## src/rtl/updown_counter_multimode_if.sv

```systemverilog
// Control/status bundle for updown_counter_multimode.
// The master drives the counter controls; the slave (the counter) returns its registered status.
interface updown_counter_multimode_if #(
   parameter int unsigned WIDTH  = 8,
   parameter int unsigned STEP_W = 4
);
   logic              enable;
   logic              up_down;
   logic              load;
   logic [WIDTH-1:0]  load_value;
   logic [STEP_W-1:0] step;
   logic [1:0]        mode;
   logic [WIDTH-1:0]  count;
   logic              tc;
   logic              dir;
   logic              done;

   modport master (
      output enable, up_down, load, load_value, step, mode,
      input  count, tc, dir, done
   );

   modport slave (
      input  enable, up_down, load, load_value, step, mode,
      output count, tc, dir, done
   );
endinterface

```

## src/rtl/updown_counter_multimode.sv

```systemverilog
// Up/down counter over [0, MAX_COUNT] with wrap, saturate, one-shot and ping-pong modes,
// synchronous load and a registered one-cycle terminal-count pulse.
// Optional macro COUNTER_PRESCALE_EN adds a PRESCALE parameter: the count only advances on
// every PRESCALE-th enabled cycle.
module updown_counter_multimode #(
   parameter int unsigned WIDTH     = 8,
   parameter int unsigned MAX_COUNT = 2**WIDTH - 1,
`ifdef COUNTER_PRESCALE_EN
   parameter int unsigned PRESCALE  = 4,
`endif
   parameter int unsigned STEP_W    = 4
) (
   input logic                         clock,
   input logic                         reset,
   updown_counter_multimode_if.slave   ctr_if
);

   // One extra bit so sums and clamps never truncate silently.
   localparam int unsigned XW = WIDTH + 1;
   localparam logic [XW-1:0] MaxX = XW'(MAX_COUNT);

   typedef enum logic [1:0] {
      ModeWrap     = 2'b00,
      ModeSat      = 2'b01,
      ModeOneShot  = 2'b10,
      ModePingPong = 2'b11
   } mode_e;

   typedef enum logic {StRun, StDone} state_e;

   mode_e            mode;
   state_e           state_q, state_d;
   logic [WIDTH-1:0] count_q, count_d;
   logic             tc_q, tc_d;
   logic             dir_q, dir_d;

   logic [XW-1:0]    cnt_x, stp_raw, stp_x, sum_x, diff_x, lv_x;
   logic             d;
   logic             advance;
   logic             fire;

`ifdef COUNTER_PRESCALE_EN
   localparam int unsigned PW = (PRESCALE > 1) ? $clog2(PRESCALE) : 1;
   logic [PW-1:0] pre_q, pre_d;
`endif

   assign mode = mode_e'(ctr_if.mode);

   // Widened operands, clamped step/load value and effective direction.
   always_comb begin
      cnt_x   = XW'(count_q);
      stp_raw = XW'(ctr_if.step);
      stp_x   = (stp_raw > MaxX) ? MaxX : stp_raw;
      sum_x   = cnt_x + stp_x;
      diff_x  = cnt_x - stp_x;
      lv_x    = (XW'(ctr_if.load_value) > MaxX) ? MaxX : XW'(ctr_if.load_value);
      d       = (mode == ModePingPong) ? dir_q : ctr_if.up_down;
      // A finished one-shot ignores enable until the mode changes, a load or a reset.
      advance = ctr_if.enable && !((state_q == StDone) && (mode == ModeOneShot));
`ifdef COUNTER_PRESCALE_EN
      fire    = advance && (pre_q == PW'(PRESCALE - 1));
`else
      fire    = advance;
`endif
   end

   // Next-state: load beats enable; only firing cycles touch count, dir and tc.
   always_comb begin
      count_d = count_q;
      tc_d    = 1'b0;
      dir_d   = dir_q;
      state_d = state_q;
`ifdef COUNTER_PRESCALE_EN
      pre_d   = pre_q;
`endif
      if (ctr_if.load) begin
         count_d = WIDTH'(lv_x);
         dir_d   = ctr_if.up_down;
         state_d = StRun;
`ifdef COUNTER_PRESCALE_EN
         pre_d   = '0;
`endif
      end else if (advance) begin
         if (mode != ModeOneShot) begin
            state_d = StRun;
         end
`ifdef COUNTER_PRESCALE_EN
         pre_d = fire ? '0 : pre_q + PW'(1);
`endif
         if (fire) begin
            dir_d = d;
            unique case (mode)
               ModeWrap: begin
                  if (d) begin
                     if (sum_x > MaxX) begin
                        count_d = WIDTH'(sum_x - (MaxX + XW'(1)));
                        tc_d    = 1'b1;
                     end else begin
                        count_d = WIDTH'(sum_x);
                     end
                  end else begin
                     if (cnt_x < stp_x) begin
                        count_d = WIDTH'(cnt_x + (MaxX - stp_x) + XW'(1));
                        tc_d    = 1'b1;
                     end else begin
                        count_d = WIDTH'(diff_x);
                     end
                  end
               end
               ModeSat, ModeOneShot: begin
                  // Only the update that moves onto the bound pulses tc.
                  if (d) begin
                     if (cnt_x != MaxX && sum_x >= MaxX) begin
                        count_d = WIDTH'(MaxX);
                        tc_d    = 1'b1;
                     end else if (cnt_x != MaxX) begin
                        count_d = WIDTH'(sum_x);
                     end
                  end else begin
                     if (cnt_x != '0 && cnt_x <= stp_x) begin
                        count_d = '0;
                        tc_d    = 1'b1;
                     end else if (cnt_x != '0) begin
                        count_d = WIDTH'(diff_x);
                     end
                  end
                  if (tc_d && mode == ModeOneShot) begin
                     state_d = StDone;
                  end
               end
               ModePingPong: begin
                  // A zero step holds the count so it must not bounce.
                  if (stp_x != '0) begin
                     if (d) begin
                        if (sum_x >= MaxX) begin
                           count_d = WIDTH'(MaxX);
                           dir_d   = 1'b0;
                           tc_d    = 1'b1;
                        end else begin
                           count_d = WIDTH'(sum_x);
                        end
                     end else begin
                        if (cnt_x <= stp_x) begin
                           count_d = '0;
                           dir_d   = 1'b1;
                           tc_d    = 1'b1;
                        end else begin
                           count_d = WIDTH'(diff_x);
                        end
                     end
                  end
               end
               default: ;
            endcase
         end
      end
   end

   // State registers with synchronous reset; reset value follows up_down.
   always_ff @(posedge clock) begin
      if (reset) begin
         count_q <= ctr_if.up_down ? '0 : WIDTH'(MAX_COUNT);
         tc_q    <= 1'b0;
         dir_q   <= ctr_if.up_down;
         state_q <= StRun;
`ifdef COUNTER_PRESCALE_EN
         pre_q   <= '0;
`endif
      end else begin
         count_q <= count_d;
         tc_q    <= tc_d;
         dir_q   <= dir_d;
         state_q <= state_d;
`ifdef COUNTER_PRESCALE_EN
         pre_q   <= pre_d;
`endif
      end
   end

   assign ctr_if.count = count_q;
   assign ctr_if.tc    = tc_q;
   assign ctr_if.dir   = dir_q;
   assign ctr_if.done  = (state_q == StDone);

endmodule

```

## src/flat_wrapper.sv

```systemverilog
// flat-port wrapper written by rule: the top's interface ports become plain ports
module updown_counter_multimode_flat 
#(
   parameter int unsigned WIDTH     = 8,
   parameter int unsigned MAX_COUNT = 2**WIDTH - 1,

   parameter int unsigned STEP_W    = 4
)
  (clock, reset, ctr_if_enable, ctr_if_up_down, ctr_if_load, ctr_if_load_value, ctr_if_step, ctr_if_mode, ctr_if_count, ctr_if_tc, ctr_if_dir, ctr_if_done);
  updown_counter_multimode_if #(.WIDTH(WIDTH), .STEP_W(STEP_W)) ctr_if_i ();
  input logic clock;
  input logic reset;
  input wire logic [$bits(ctr_if_i.enable)-1:0] ctr_if_enable;
  input wire logic [$bits(ctr_if_i.up_down)-1:0] ctr_if_up_down;
  input wire logic [$bits(ctr_if_i.load)-1:0] ctr_if_load;
  input wire logic [$bits(ctr_if_i.load_value)-1:0] ctr_if_load_value;
  input wire logic [$bits(ctr_if_i.step)-1:0] ctr_if_step;
  input wire logic [$bits(ctr_if_i.mode)-1:0] ctr_if_mode;
  output wire logic [$bits(ctr_if_i.count)-1:0] ctr_if_count;
  output wire logic [$bits(ctr_if_i.tc)-1:0] ctr_if_tc;
  output wire logic [$bits(ctr_if_i.dir)-1:0] ctr_if_dir;
  output wire logic [$bits(ctr_if_i.done)-1:0] ctr_if_done;
  assign ctr_if_i.enable = ctr_if_enable;
  assign ctr_if_i.up_down = ctr_if_up_down;
  assign ctr_if_i.load = ctr_if_load;
  assign ctr_if_i.load_value = ctr_if_load_value;
  assign ctr_if_i.step = ctr_if_step;
  assign ctr_if_i.mode = ctr_if_mode;
  assign ctr_if_count = ctr_if_i.count;
  assign ctr_if_tc = ctr_if_i.tc;
  assign ctr_if_dir = ctr_if_i.dir;
  assign ctr_if_done = ctr_if_i.done;
  updown_counter_multimode #(.WIDTH(WIDTH), .MAX_COUNT(MAX_COUNT), .STEP_W(STEP_W)) u_core (.clock(clock), .reset(reset), .ctr_if(ctr_if_i));
endmodule
```

## config.mk

```make
export PLATFORM = ihp-sg13g2
export DESIGN_NAME = updown_counter_multimode_flat
export DESIGN_NICKNAME = d
export VERILOG_FILES = /design/src/rtl/updown_counter_multimode_if.sv /design/src/rtl/updown_counter_multimode.sv /design/src/flat_wrapper.sv
export SDC_FILE = /design/constraint.sdc
export NUM_CORES = 1
export LEC_CHECK = 0
export BUFFER_PORTS_ARGS = -buffer_cell sg13g2_buf_2
export CORE_ASPECT_RATIO = 1.2
export CORE_MARGIN = 20
export CORE_UTILIZATION = 50
export CTS_CLUSTER_SIZE = 6
export DETAILED_ROUTE_END_ITERATION = 8
export PLACE_DENSITY = 0.74
export SLEW_MARGIN = 20
export SYNTH_ARGS = -nofsm -noshare
export SYNTH_HDL_FRONTEND = slang
export SYNTH_SLANG_ARGS = --single-unit
```

## constraint.sdc

```tcl
create_clock -name clock -period 2 [get_ports clock]
set_input_delay 0.2 -clock clock [delete_from_list [all_inputs] [get_ports clock]]
set_output_delay 0.2 -clock clock [all_outputs]
set_load 0.005 [all_outputs]
```

### Yosys cells after proc, flatten, opt, wreduce, memory -nomap -nowiden

Cells that the tools add are included.

| cells by class | value |
|---|---|
| add/subtract/negate cells | 6 |
| $lt $le $gt $ge | 4 |
| eq/ne operators | 8 |
| mux-type cells | 42 |
| bitwise gates (word level) | 1 |
| reductions and logical operators | 14 |

Operators by type and width:

| cell | count |
|---|---|
| 8-bit two-way mux | 16 |
| 1-bit two-way mux | 24 |
| 8-bit one-hot mux with 3 select lines | 1 |
| 9-bit nonzero test | 2 |
| 8-bit by 4-bit adder with 9-bit output | 1 |
| 9-bit by 8-bit >= comparator with 1-bit output, second input constant | 1 |
| 9-bit by 8-bit greater-than comparator with 1-bit output, second input constant | 1 |
| 8-bit by 1-bit adder with 8-bit output, second input constant | 1 |
| 8-bit adder | 1 |
| 8-bit by 4-bit <= comparator with 1-bit output | 1 |
| 8-bit by 4-bit < comparator with 1-bit output | 1 |
| 8-bit inequality test, second input constant | 1 |
| 8-bit by 1-bit subtractor with 8-bit output, second input constant | 1 |
| 8-bit by 4-bit subtractor with 8-bit output | 1 |
| 8-bit by 4-bit subtractor with 8-bit output, first input constant | 1 |
| 6-bit by 3-bit inequality test with 1-bit output, second input constant | 1 |
| 6-bit inequality test, second input constant | 1 |
| 1-bit logical AND | 5 |
| 2-bit equality test, second input constant | 2 |
| 4-bit inequality test, second input constant | 1 |
| 4-bit AND reduction | 1 |
| 2-bit OR reduction | 2 |
| 1-bit one-hot mux with 3 select lines | 1 |
| 3-bit nonzero test | 1 |
| 6 further kinds | 6 |

| storage, ports and cells | value |
|---|---|
| bits in registers | 11 |
| input bits | 19 |
| output and inout port bits | 11 |
| logic and storage cells | 79 |

### Depth between registers and ports, before layout

Gate-level depths: netlist of the first run.

| depth | value |
|---|---|
| word-level depth | 11 |
| depth in mapped cells | 10 |
| depth with buffers taken out | 8 |

### Worst setup path before layout of the first run

Ideal clock, no wire load.

| timing path | value |
|---|---|
| kind | register -> register |
| from | reg u_core.count_q[0], in the netlist u_core.ctr_if.count[0] |
| to | reg u_core.count_q[7], in the netlist u_core.ctr_if.count[7] |
| setup time | 0.124 ns |
| data arrival time | 1.450 ns |
| required time | 1.876 ns |
| slack | 0.426 ns |
| stages on the path, launching flop included | 11 |
| buffers on the path | 2 |
| period minus slack after synthesis | 1.574 ns |
| cell sequence | dfrbpq_1 > buf_16 > a21oi_2 > o21ai_1 > buf_4 > a221oi_1 > nor2_1 > a22oi_1 > o21ai_1 > nor4_2 > o21ai_1 |

| on the way | value |
|---|---|
| longest elaborated chain between the ends | 9 |
| elaborated cells between the ends (all ways) | 32 |
| those cells by class | 5 x add/sub; 4 x order compare; 3 x eq/ne; 16 x mux; 4 x reduce/logical |

Ends and longest elaborated chain:

| what | RTL line | text |
|---|---|---|
| start, declared | updown_counter_multimode.sv:33 | `logic [WIDTH-1:0] count_q, count_d;` |
| start signal, assigned | updown_counter_multimode.sv:162 | `count_q <= ctr_if.up_down ? '0 : WIDTH'(MAX_COUNT);` |
| start signal, assigned | updown_counter_multimode.sv:170 | `count_q <= count_d;` |
| 8-bit by 4-bit adder with 9-bit output | updown_counter_multimode.sv:54 | `sum_x = cnt_x + stp_x;` |
| 9-bit by 8-bit >= comparator with 1-bit output | updown_counter_multimode.sv:113, updown_counter_multimode.sv:135 |  |
| 8-bit two-way mux / 1-bit logical AND (equally long branches) | updown_counter_multimode.sv:135, updown_counter_multimode.sv:113 |  |
| 8-bit two-way mux, on equally long branches | updown_counter_multimode.sv:134, updown_counter_multimode.sv:113 |  |
| 8-bit two-way mux, on equally long branches | updown_counter_multimode.sv:133, updown_counter_multimode.sv:112 |  |
| 8-bit one-hot mux with 3 select lines | updown_counter_multimode.sv:92 | `unique case (mode)` |
| 8-bit two-way mux | updown_counter_multimode.sv:83 | `end else if (advance) begin` |
| 8-bit two-way mux | updown_counter_multimode.sv:76 | `if (ctr_if.load) begin` |
| 8-bit two-way mux | updown_counter_multimode.sv:161 | `if (reset) begin` |

Parallel ways exist; a longest one is shown, timed or not. The select of a mux whose other input is x is not followed.
A chain may end at the register's enable or synchronous reset.

### Worst setup path in the final report of the first run

| timing path | value |
|---|---|
| from | reg u_core.count_q[3], in the netlist u_core.ctr_if.count[3] |
| to | reg u_core.count_q[7], in the netlist u_core.ctr_if.count[7] |

Same word-level chain as after synthesis.

==> impl_results.md, run 1 <==
- Status: completed
- Largest net degree at the start of global routing: 9
- Yosys Warn Count: 1
- Area Overhead vs Synth: 14.7%
- Root Buffer: buf_4
- Static Leakage: 128 nW
- Synth cell types: 34
- Antenna violations before repair: 0
- Pwr dens: 266 nW/um^2
- Skew-Pair Late Insertion Delay: 0.17 ns
- WS Path Type: reg2reg
- Tapcells: 0
- Vias in the first global route: 1589
- Hold Vio Cnt, Final: 0
- First-pass GRT wire length: 9460 um
- Clock period minus worst slack: 1.83 ns
- Flop-to-flop setup slack: 0.17 ns
- # hold bufs at CTS: 0
- Post-Synthesis Cells: 219
- Max Fanout on Critical Path: 6
- Post-Syn Area: 2600 sq um
- Final wirelength: 5870 um
- CP Cell Sequence: buf_1 -> a21o_1 -> a221oi_1 -> nor2_1 -> a22oi_1 -> o21ai_1 -> nor4_2 -> o21ai_1
- Yosys reg bits: 11
- Most frequent cells in the layout: buf_2 (31), o21ai_1 (28), nor2_1 (25), a21oi_1 (19), nand2_1 (17)
- Die Wd: 106 um
- Initial Util: 0.527
- DR WL/cell: 21.8 um
- Hpwl dp: 4850 um
- Commonest non-fill, non-tap cell in the layout: buf_2
- Crit share post-route: 0.917
- Core area: 4940 sq um
- Final nets: 290
- Worst Reg-to-Reg Cells: 8
- Top-Level Pins: 30
- CTS clk-pin slew, worst paths: 0.05 ns
- Setup TNS Final: 0 ns
- Drc violations: 0
- Buf/Inv on CP: 1
- Pins over their fanout limit: 0
- Pre-CTS WS: 0.175 ns
- Worst-Margin Slew: 0.338 ns
- Worst setup margin: 0.166 ns
- Critical Path AT: 1.89 ns
- # diodes: 0
- Remaining antenna violation count: 0
- Clock buffer depth: 2
- Final setup viols: 0
- CTS Buf Count: 3
- Core Rows: 20
- CTS tree: built
- Full die area: 12600 sq um
- Global router's overall resource usage: 0.0666
- Worst path top cell family by delay: compound AO/OA/AOI/OAI gates
- Worst Path Required: 2.06 ns
- Number of DRC markers in iteration 0: 101
- CP dominant cell by count: o21ai_1
- Worst path max stage delay: 0.32 ns
- Worst Hold Class: in2reg
- Register area share after synthesis: 0.207
- Number of port buffers: 29
- CTS resizes: 0
- Number of detailed-route iterations in the first pass: 4
- Worst flop-to-flop path endpoint: u_core.ctr_if.count[7]$_DFFE_PP_
- R2r startpoint: u_core.ctr_if.count[3]$_DFFE_PP_
- Routability cong.: 0.511
- Rel. slew slack: 0.865
- Fmax: 545 MHz
- CTS Sinks: 11
- H-tree lvl count: 1
- Vias: 1661
- Critical path endpoint category: flop
- Hold path depth: 3
- Min-Delay Endpoint: u_core.ctr_if.tc$_SDFF_PP0_
- Post-CTS Setup Bufs: 0
- Slowest-stage cell, CP: a221oi_1
- RSZ-0062 raised after global routing: no
- Drt via density: 6.15
- Slew Limit Fails: 0
- Total gr overflow: 0
- Max-cap violations: 0
- Hold_sp: ctr_if_enable
- Setup Skew: 0.00381 ns
- DIE HEIGHT: 119 um
- VDD IR max: 3.53 mV
- Syn_area_per_cell: 11.9 sq um
- Share of cells above drive strength 1: 0.137
- CP startpoint kind: flop
[cell families after synthesis]
family	share of synthesized area
flip-flops	0.207
buffers and inverters	0.0810
other	0.00279
multiplexers	0.0209
AND/OR/NAND/NOR	0.377
XOR/XNOR	0.0670
AO/OA/AOI/OAI	0.244
[where the power goes]
| part | switching (mW) | internal [mW] |
|---|---|---|
| clock network | 0.0549 | 0.0568 |
| registers | 0.0251 | 0.328 |
| logic | 0.182 | 0.145 |
| total | 0.262 | 0.530 |
[how the worst max path moves through the flow]
stage,startpoint,endpoint,depth (start not counted)
2_1_floorplan,u_core.ctr_if.count[0]$_DFFE_PP_,u_core.ctr_if.count[7]$_DFFE_PP_,10
3_3_place_gp,ctr_if_step[2],u_core.ctr_if.count[1]$_DFFE_PP_,10
3_5_place_dp,ctr_if_step[2],u_core.ctr_if.count[1]$_DFFE_PP_,10
4_1_cts,u_core.ctr_if.count[3]$_DFFE_PP_,u_core.ctr_if.count[3]$_DFFE_PP_,8
5_1_grt,u_core.ctr_if.count[3]$_DFFE_PP_,u_core.ctr_if.count[3]$_DFFE_PP_,8
6_report,u_core.ctr_if.count[3]$_DFFE_PP_,u_core.ctr_if.count[7]$_DFFE_PP_,8
[cell usage after synthesis (all sizes together)]
cell	instances	area, sq um
o21ai	28	254
nor2	25	181
a21oi	20	187
nand2	17	123
nor3	12	109
dfrbpq	11	539
inv	11	72.6
buf	10	138
nor2b	9	81.6
a22oi	8	86.8
or2	7	63.5
nand2b	6	54.4
xnor2	6	87.1
xor2	6	87.1
a21o	5	63.5
and2	5	45.4
and3	5	63.5
nor4	5	65.3
nand3	4	36.3
nand4	4	43.5
a221oi	3	43.5
and4	3	43.5
mux2	3	54.4
or4	3	43.5
nand3b	1	12.7
or3	1	12.7
tiehi	1	7.26
[through the flow]
stage / hold slack (ns) / cell area [sq um] / power, mW / util / cells
finish: 0.204 / 2980 / 0.792 / 0.604 / 270
global route: 0.209 / 2980 / 0.840 / 0.604 / 270
CTS: 0.205 / 2960 / 0.787 / 0.600 / 267
detailed placement: 0.291 / 2910 / 0.673 / 0.590 / 263
global placement: 0.289 / 2910 / 0.670 / 0.590 / 263
floorplan: 0.282 / 2670 / 0.592 / - / 229
[worst min-delay path, delay by kind of cell]
kind	cells	cell delay, ns
and+or+nand+nor	1	0.04
AOI/OAI and AO/OA	1	0.03
buffers and inverters	1	0.08
[state kept, by name, summed over array words and instances (netlist names)]
| signal | cells |
|---|---|
| u_core.ctr_if.count | 8 |
| u_core.ctr_if.dir | 1 |
| u_core.ctr_if.done | 1 |
| u_core.ctr_if.tc | 1 |
[layer usage]
| metal | vias to the layer above | track usage | wire length, um |
|---|---|---|---|
| Metal1 | 878 | - | - |
| Metal2 | 745 | 0.183 | 3380 |
| Metal3 | 38 | 0.0928 | 2300 |
| Metal4 | 0 | 0.00195 | 190 |
| Metal5 | - | 0 | 0 |
[area by class of cell]
cell class / instances / area, sq um
sequential: 11 / 539
timing repair buffer: 47 / 397
multi-input combinational: 186 / 1840
clock inverter: 1 / 5.44
inverter: 11 / 72.6
fill: 314 / 1950
clock buffer: 3 / 43.5
tie: 11 / 79.8
(Power assumes the default switching activity.)
==> run 2, diff against run 1 <==
Settings changed: PLACE_DENSITY 0.74 to 0.77.
Clock period 2 ns to 1.55 ns, I/O delays scaled along.
==> run 2 against run 1 <==
Effect of this change:
- count of clock-buffer cells in the layout stayed put
- final area is 11% higher
- sequential cell count did not move
- critical endpoint is now u_core.ctr_if.count[5]$_DFFE_PP_
==> impl_results.md, run 2 (synthesized netlist as in run 1, its figures left out) <==
- CTS Buf Count: 3 (unchanged)
- Max Fanout on Critical Path: 6 (unchanged)
- Metal3 WL: 2490 um (+8.2%)
- Die Wd: 106 um (unchanged)
- Pins over their fanout limit: 0 (unchanged)
- Crit share post-route: 0.951 (+0.0341)
- CP Cell Sequence: buf_8 -> xor2_1 -> buf_2 -> or4_1 -> inv_1 -> a21oi_2 -> nor4_2 -> nor2_2 -> buf_4 -> a22oi_1 -> a21oi_1
- Worst path max stage delay: 0.22 ns (-0.10 ns)
- Antenna violations before repair: 0 (unchanged)
- Worst-Margin Slew: 0.258 ns (-0.0802 ns)
- Fillers: 283 (-9.9%)
- Clock buffer depth: 2 (unchanged)
- Remaining antenna violation count: 0 (unchanged)
- WS Path Type: reg2reg
- Core Rows: 20 (unchanged)
- H-tree lvl count: 1 (unchanged)
- Most frequent cells in the layout: buf_2 (42), buf_1 (31), o21ai_1 (28), nor2_1 (23), a21oi_1 (17)
- Number of port buffers: 29 (unchanged)
- WL Metal2: 3390 um (+0.38%)
- Worst Path Required: 1.60 ns (-0.46 ns)
- Drt via density: 5.90 (-4.1%)
- Pwr dens: 327 nW/um^2 (+23%)
- Drc violations: 0 (unchanged)
- CTS Sinks: 11 (unchanged)
- Skew-Pair Late Insertion Delay: 0.18 ns (about the same)
- Status: completed
- Critical path endpoint category: flop
- Clock period minus worst slack: 1.47 ns (-0.360 ns)
- Total gr overflow: 0 (unchanged)
- Worst setup margin: 0.0761 ns (-0.0902 ns)
- Fmax: 678 MHz (+24%)
- VDD IR max: 3.54 mV (+0.31%)
- Largest net degree at the start of global routing: 8 (-1)
- Routability cong.: 0.489 (-4.2%)
- First-pass GRT wire length: 9620 um (+1.7%)
- Root Buffer: buf_4
- Hold path depth: 3 (unchanged)
- RSZ-0062 raised after global routing: yes
- Static Leakage: 115 nW (-10%)
- Full die area: 12600 sq um (unchanged)
- Top routing layer in use: Metal4
- Slew Limit Fails: 0 (unchanged)
- Tapcells: 0 (unchanged)
- Final wirelength: 6120 um (+4.2%)
- Hpwl dp: 4930 um (+1.6%)
- DR WL/cell: 20.4 um (-6.3%)
- CTS tree: built
- Worst Hold Class: in2reg
- Number of detailed-route iterations in the first pass: 4 (unchanged)
- Pre-CTS WS: -0.0658 ns (-0.241 ns)
- Top-Level Pins: 30 (unchanged)
- Global router's overall resource usage: 0.0674 (+0.000757)
- Critical Path AT: 1.53 ns (-0.36 ns)
- Vias: 1770 (+6.6%)
- WL Metal4: 231 um (+22%)
- Final Util: 0.672 (+0.0676)
- Share of cells above drive strength 1: 0.213 (+0.0763)
- Final nets: 320 (+10%)
- Initial Util: 0.527 (unchanged)
- Number of DRC markers in iteration 0: 84 (-17%)
- Slowest-stage cell, CP: dfrbpq_2
- Max-cap violations: 0 (unchanged)
- Final setup viols: 0 (unchanged)
- # diodes: 0 (unchanged)
- # hold bufs at CTS: 0 (unchanged)
- Max FFs per register: 8 (unchanged)
- Rel. slew slack: 0.897 (+0.0320)
- Commonest non-fill, non-tap cell in the layout: buf_2
- Hold Vio Cnt, Final: 0 (unchanged)
- CTS clk-pin slew, worst paths: 0.05 ns (about the same)
- Worst Reg-to-Reg Cells: 11 (+3)
- CP startpoint kind: flop
- Setup Skew: 0.00743 ns (+0.00362 ns)
- DIE HEIGHT: 119 um (unchanged)
- Area Overhead vs Synth: 27.5%
- Core area: 4940 sq um (unchanged)
- Vias in the first global route: 1673 (+5.3%)
## run 2: timing repair
| action | 4_1_cts | 5_1_grt |
|---|---|---|
| setup buffers | 1 | 3 |
| gates resized for setup | 4 | 14 |
| pin swaps | 2 | 11 |
| setup endpoints to repair | 5 | 11 |
## run 2: worst max-delay path, delay by kind of cell (launching register included)
kind | cells | cell delay [ns]
xor gates and xnor gates | 1 | 0.11
AOI/OAI and AO/OA | 3 | 0.20
and+or+nand+nor | 3 | 0.48
buffers and inverters | 4 | 0.33
DFF | 1 | 0.22
## run 2: power by group
part	switching (mW)	internal, mW	total (mW)
registers	0.0331	0.427	0.460
logic	0.250	0.230	0.480
clock network	0.0715	0.0734	0.145
## run 2: path summary, 6_finish.rpt
path	startpoint	to	slack, ns
worst max-delay path	u_core.ctr_if.count[1]$_DFFE_PP_	u_core.ctr_if.count[5]$_DFFE_PP_	0.08
worst min-delay path	ctr_if_enable	u_core.ctr_if.tc$_SDFF_PP0_	0.16
worst max register to register	u_core.ctr_if.count[1]$_DFFE_PP_	u_core.ctr_if.count[5]$_DFFE_PP_	0.08
worst min register to register	u_core.ctr_if.done$_SDFFE_PP0P_	u_core.ctr_if.done$_SDFFE_PP0P_	0.32
## run 2: final cells by class
cell class | count | area, sq um | area share
Clock buffer | 3 | 43.5 | 0.0131
Clock inverter | 1 | 5.44 | 0.00164
Inverter | 11 | 72.6 | 0.0219
Multi-Input combinational cell | 186 | 1890 | 0.571
Sequential cell | 11 | 546 | 0.165
Tie cell | 11 | 79.8 | 0.0241
Timing Repair Buffer | 77 | 673 | 0.203
## run 2: through the flow
step | std cells | setup TNS (ns) | instance area, sq um | total power, mW | hold WS, ns
6_report | 300 | 0 | 3310 | 1.08 | 0.162
5_1_grt | 300 | -0.0746 | 3310 | 1.15 | 0.164
4_1_cts | 297 | 0 | 3220 | 1.06 | 0.159
3_5_place_dp | 292 | -0.0773 | 3140 | 0.905 | 0.297
3_3_place_gp | 292 | -0.0621 | 3140 | 0.900 | 0.292
2_1_floorplan | 229 | -0.00462 | 2680 | 0.767 | 0.240
## run 2: metal layers
metal   up-vias  GRT usage
Metal1      935          -
Metal5        -          0
Metal2      786      0.186
Metal4        0          0
Metal3       49     0.0946
==> run 3, diff against run 2 <==
Settings changed: CTS_BUF_LIST from default to sg13g2_buf_8.
==> run 3 against run 2 <==
Effect of this change:
- global-route usage up 0.18 points
- core utilization up 0.44 points
- cell count unchanged
- sequential share of layout area down 0.11 points
- clock skew down 0.0041 ns
- highest routed layer unchanged
- via count up 0.40%
==> impl_results.md, run 3 (synthesized netlist as in run 1, its figures left out) <==
- Core Rows: 20 (unchanged)
- Drt via density: 5.92 (+0.40%)
- Pins over their fanout limit: 0 (unchanged)
- Fmax: 684 MHz (+0.76%)
- Drc violations: 0 (unchanged)
- Number of detailed-route iterations in the first pass: 4 (unchanged)
- CP startpoint kind: flop
- Critical Path AT: 1.47 ns (-0.06 ns)
- Final wirelength: 6240 um (+2.0%)
- First-pass GRT wire length: 9780 um (+1.7%)
- Worst path max stage delay: 0.21 ns (about the same)
- Die Wd: 106 um (unchanged)
- DR WL/cell: 20.8 um (+2.0%)
- Final setup viols: 0 (unchanged)
- CTS Buf Count: 3 (unchanged)
- Initial Util: 0.527 (unchanged)
- Clock period minus worst slack: 1.46 ns (-0.0112 ns)
- Worst Hold Class: in2reg
- Buf/Inv on CP: 3 (-1)
- CTS Sinks: 11 (unchanged)
- H-tree lvl count: 1 (unchanged)
- Slew Limit Fails: 0 (unchanged)
- Final nets: 320 (unchanged)
- VDD IR max: 3.92 mV (+11%)
- Routability cong.: 0.489 (unchanged)
- Max-cap violations: 0 (unchanged)
- Tapcells: 0 (unchanged)
- Pwr dens: 351 nW/um^2 (+7.3%)
- Global router's overall resource usage: 0.0691 (+0.00177)
- Vias: 1777 (+0.40%)
- Hold Vio Cnt, Final: 0 (unchanged)
- Final Util: 0.676 (+0.00441)
- CTS clk-pin slew, worst paths: 0.03 ns (-0.02 ns)
- # hold bufs at CTS: 0 (unchanged)
- Number of DRC markers in iteration 0: 118 (+40%)
- Skew-Pair Late Insertion Delay: 0.13 ns (-0.05 ns)
- Share of cells above drive strength 1: 0.213 (unchanged)
- Core area: 4940 sq um (unchanged)
- Full die area: 12600 sq um (unchanged)
- Commonest non-fill, non-tap cell in the layout: buf_2
- # diodes: 0 (unchanged)
- Clock buffer depth: 2 (unchanged)
- Status: completed
- Worst-Margin Slew: 0.255 ns (-0.00299 ns)
- Area Overhead vs Synth: 28.3%
- WS Path Type: reg2reg
- Max FFs per register: 8 (unchanged)
- Max Fanout on Critical Path: 7 (+1)
- Fillers: 282 (-0.35%)
- Vias in the first global route: 1680 (+0.42%)
- RSZ-0062 raised after global routing: yes
- Antenna violations before repair: 0 (unchanged)
- Critical path endpoint category: flop
- Setup Skew: 0.00335 ns (-0.00408 ns)
- Worst Path Required: 1.56 ns (-0.04 ns)
- Top-Level Pins: 30 (unchanged)
- Total gr overflow: 0 (unchanged)
- CTS tree: built
- Root Buffer: buf_8
- Hpwl dp: 4930 um (unchanged)
- Remaining antenna violation count: 0 (unchanged)
- Most frequent cells in the layout: buf_2 (43), buf_1 (31), o21ai_1 (28), nor2_1 (23), a21oi_1 (17)
- Worst path top cell family by delay: simple AND/OR/NAND/NOR gates
- Static Leakage: 114 nW (-0.57%)
- DIE HEIGHT: 119 um (unchanged)
- Crit share post-route: 0.944 (-0.00722)
- Worst hold margin: 0.213 ns (+0.0510 ns)
- Setup TNS Final: 0 ns (unchanged)
- CP Cell Sequence: buf_2 -> and4_1 -> and2_1 -> mux2_1 -> o21ai_1 -> a21oi_1 -> buf_4 -> buf_2 -> nor3_1 -> a22oi_1 -> a21oi_1
- Largest net degree at the start of global routing: 8 (unchanged)
- Number of port buffers: 29 (unchanged)
- Rel. slew slack: 0.898 (+0.00119)
- Slowest-stage cell, CP: dfrbpq_2
-- run 3: cell count changes in the layout (fill, tap and decap cells not counted) --
cell,previous run,this run
buf_2,42,43
buf_4,6,2
buf_8,1,4
-- run 3: area by class of cell --
cell class / instances / area, sq um / share of cell area
Clock buffer: 3 / 70.8 / 0.0212
Timing Repair Buffer: 77 / 668 / 0.200
Tie cell: 11 / 79.8 / 0.0239
Inverter: 11 / 72.6 / 0.0218
Sequential cell: 11 / 546 / 0.164
Clock inverter: 1 / 5.44 / 0.00163
Multi-Input combinational cell: 186 / 1890 / 0.568
-- run 3: layer usage --
metal / vias up / share of wire / track usage / wire [um]
Metal1: 937 / - / - / -
Metal4: 0 / 0.059 / 0 / 368
Metal2: 776 / 0.54 / 0.194 / 3350
Metal3: 64 / 0.40 / 0.0952 / 2520
Metal5: - / 0 / 0 / 0
-- run 3: what timing repair did --
item / in CTS / in global routing
pin swaps: 2 / 13
setup buffers: 1 / 3
gates resized for setup: 4 / 14
endpoints found under the setup margin: 5 / 11
-- run 3: final timing paths --
path / start / end / slack (ns) / depth (start not counted)
worst min-delay path: ctr_if_enable / u_core.ctr_if.tc$_SDFF_PP0_ / 0.21 / 3
worst max-delay path: u_core.ctr_if.count[0]$_DFFE_PP_ / u_core.ctr_if.count[4]$_DFFE_PP_ / 0.09 / 11
worst max register to register: u_core.ctr_if.count[0]$_DFFE_PP_ / u_core.ctr_if.count[4]$_DFFE_PP_ / 0.09 / 11
worst min register to register: u_core.ctr_if.done$_SDFFE_PP0P_ / u_core.ctr_if.done$_SDFFE_PP0P_ / 0.32 / 2
-- run 3: where the power goes --
part,switching [mW],total (mW),internal (mW)
logic,0.252,0.481,0.229
clock network,0.0849,0.230,0.145
registers,0.0325,0.461,0.429
total,0.369,1.17,0.803
-- run 3: metrics by stage --
step	instance area, sq um	setup slack [ns]	total power [mW]	cells
floorplan	2680	-0.00249	0.767	229
global placement	3140	-0.0596	0.900	292
detailed placement	3140	-0.0658	0.905	292
CTS	3250	0.0176	1.15	297
global route	3340	-0.0313	1.24	300
finish	3340	0.0872	1.17	300
-- run 3: worst min-delay path, cell delays in order --
cell and delay (ns):
buf_2 0.08, nand3_1 0.05, a21oi_1 0.03
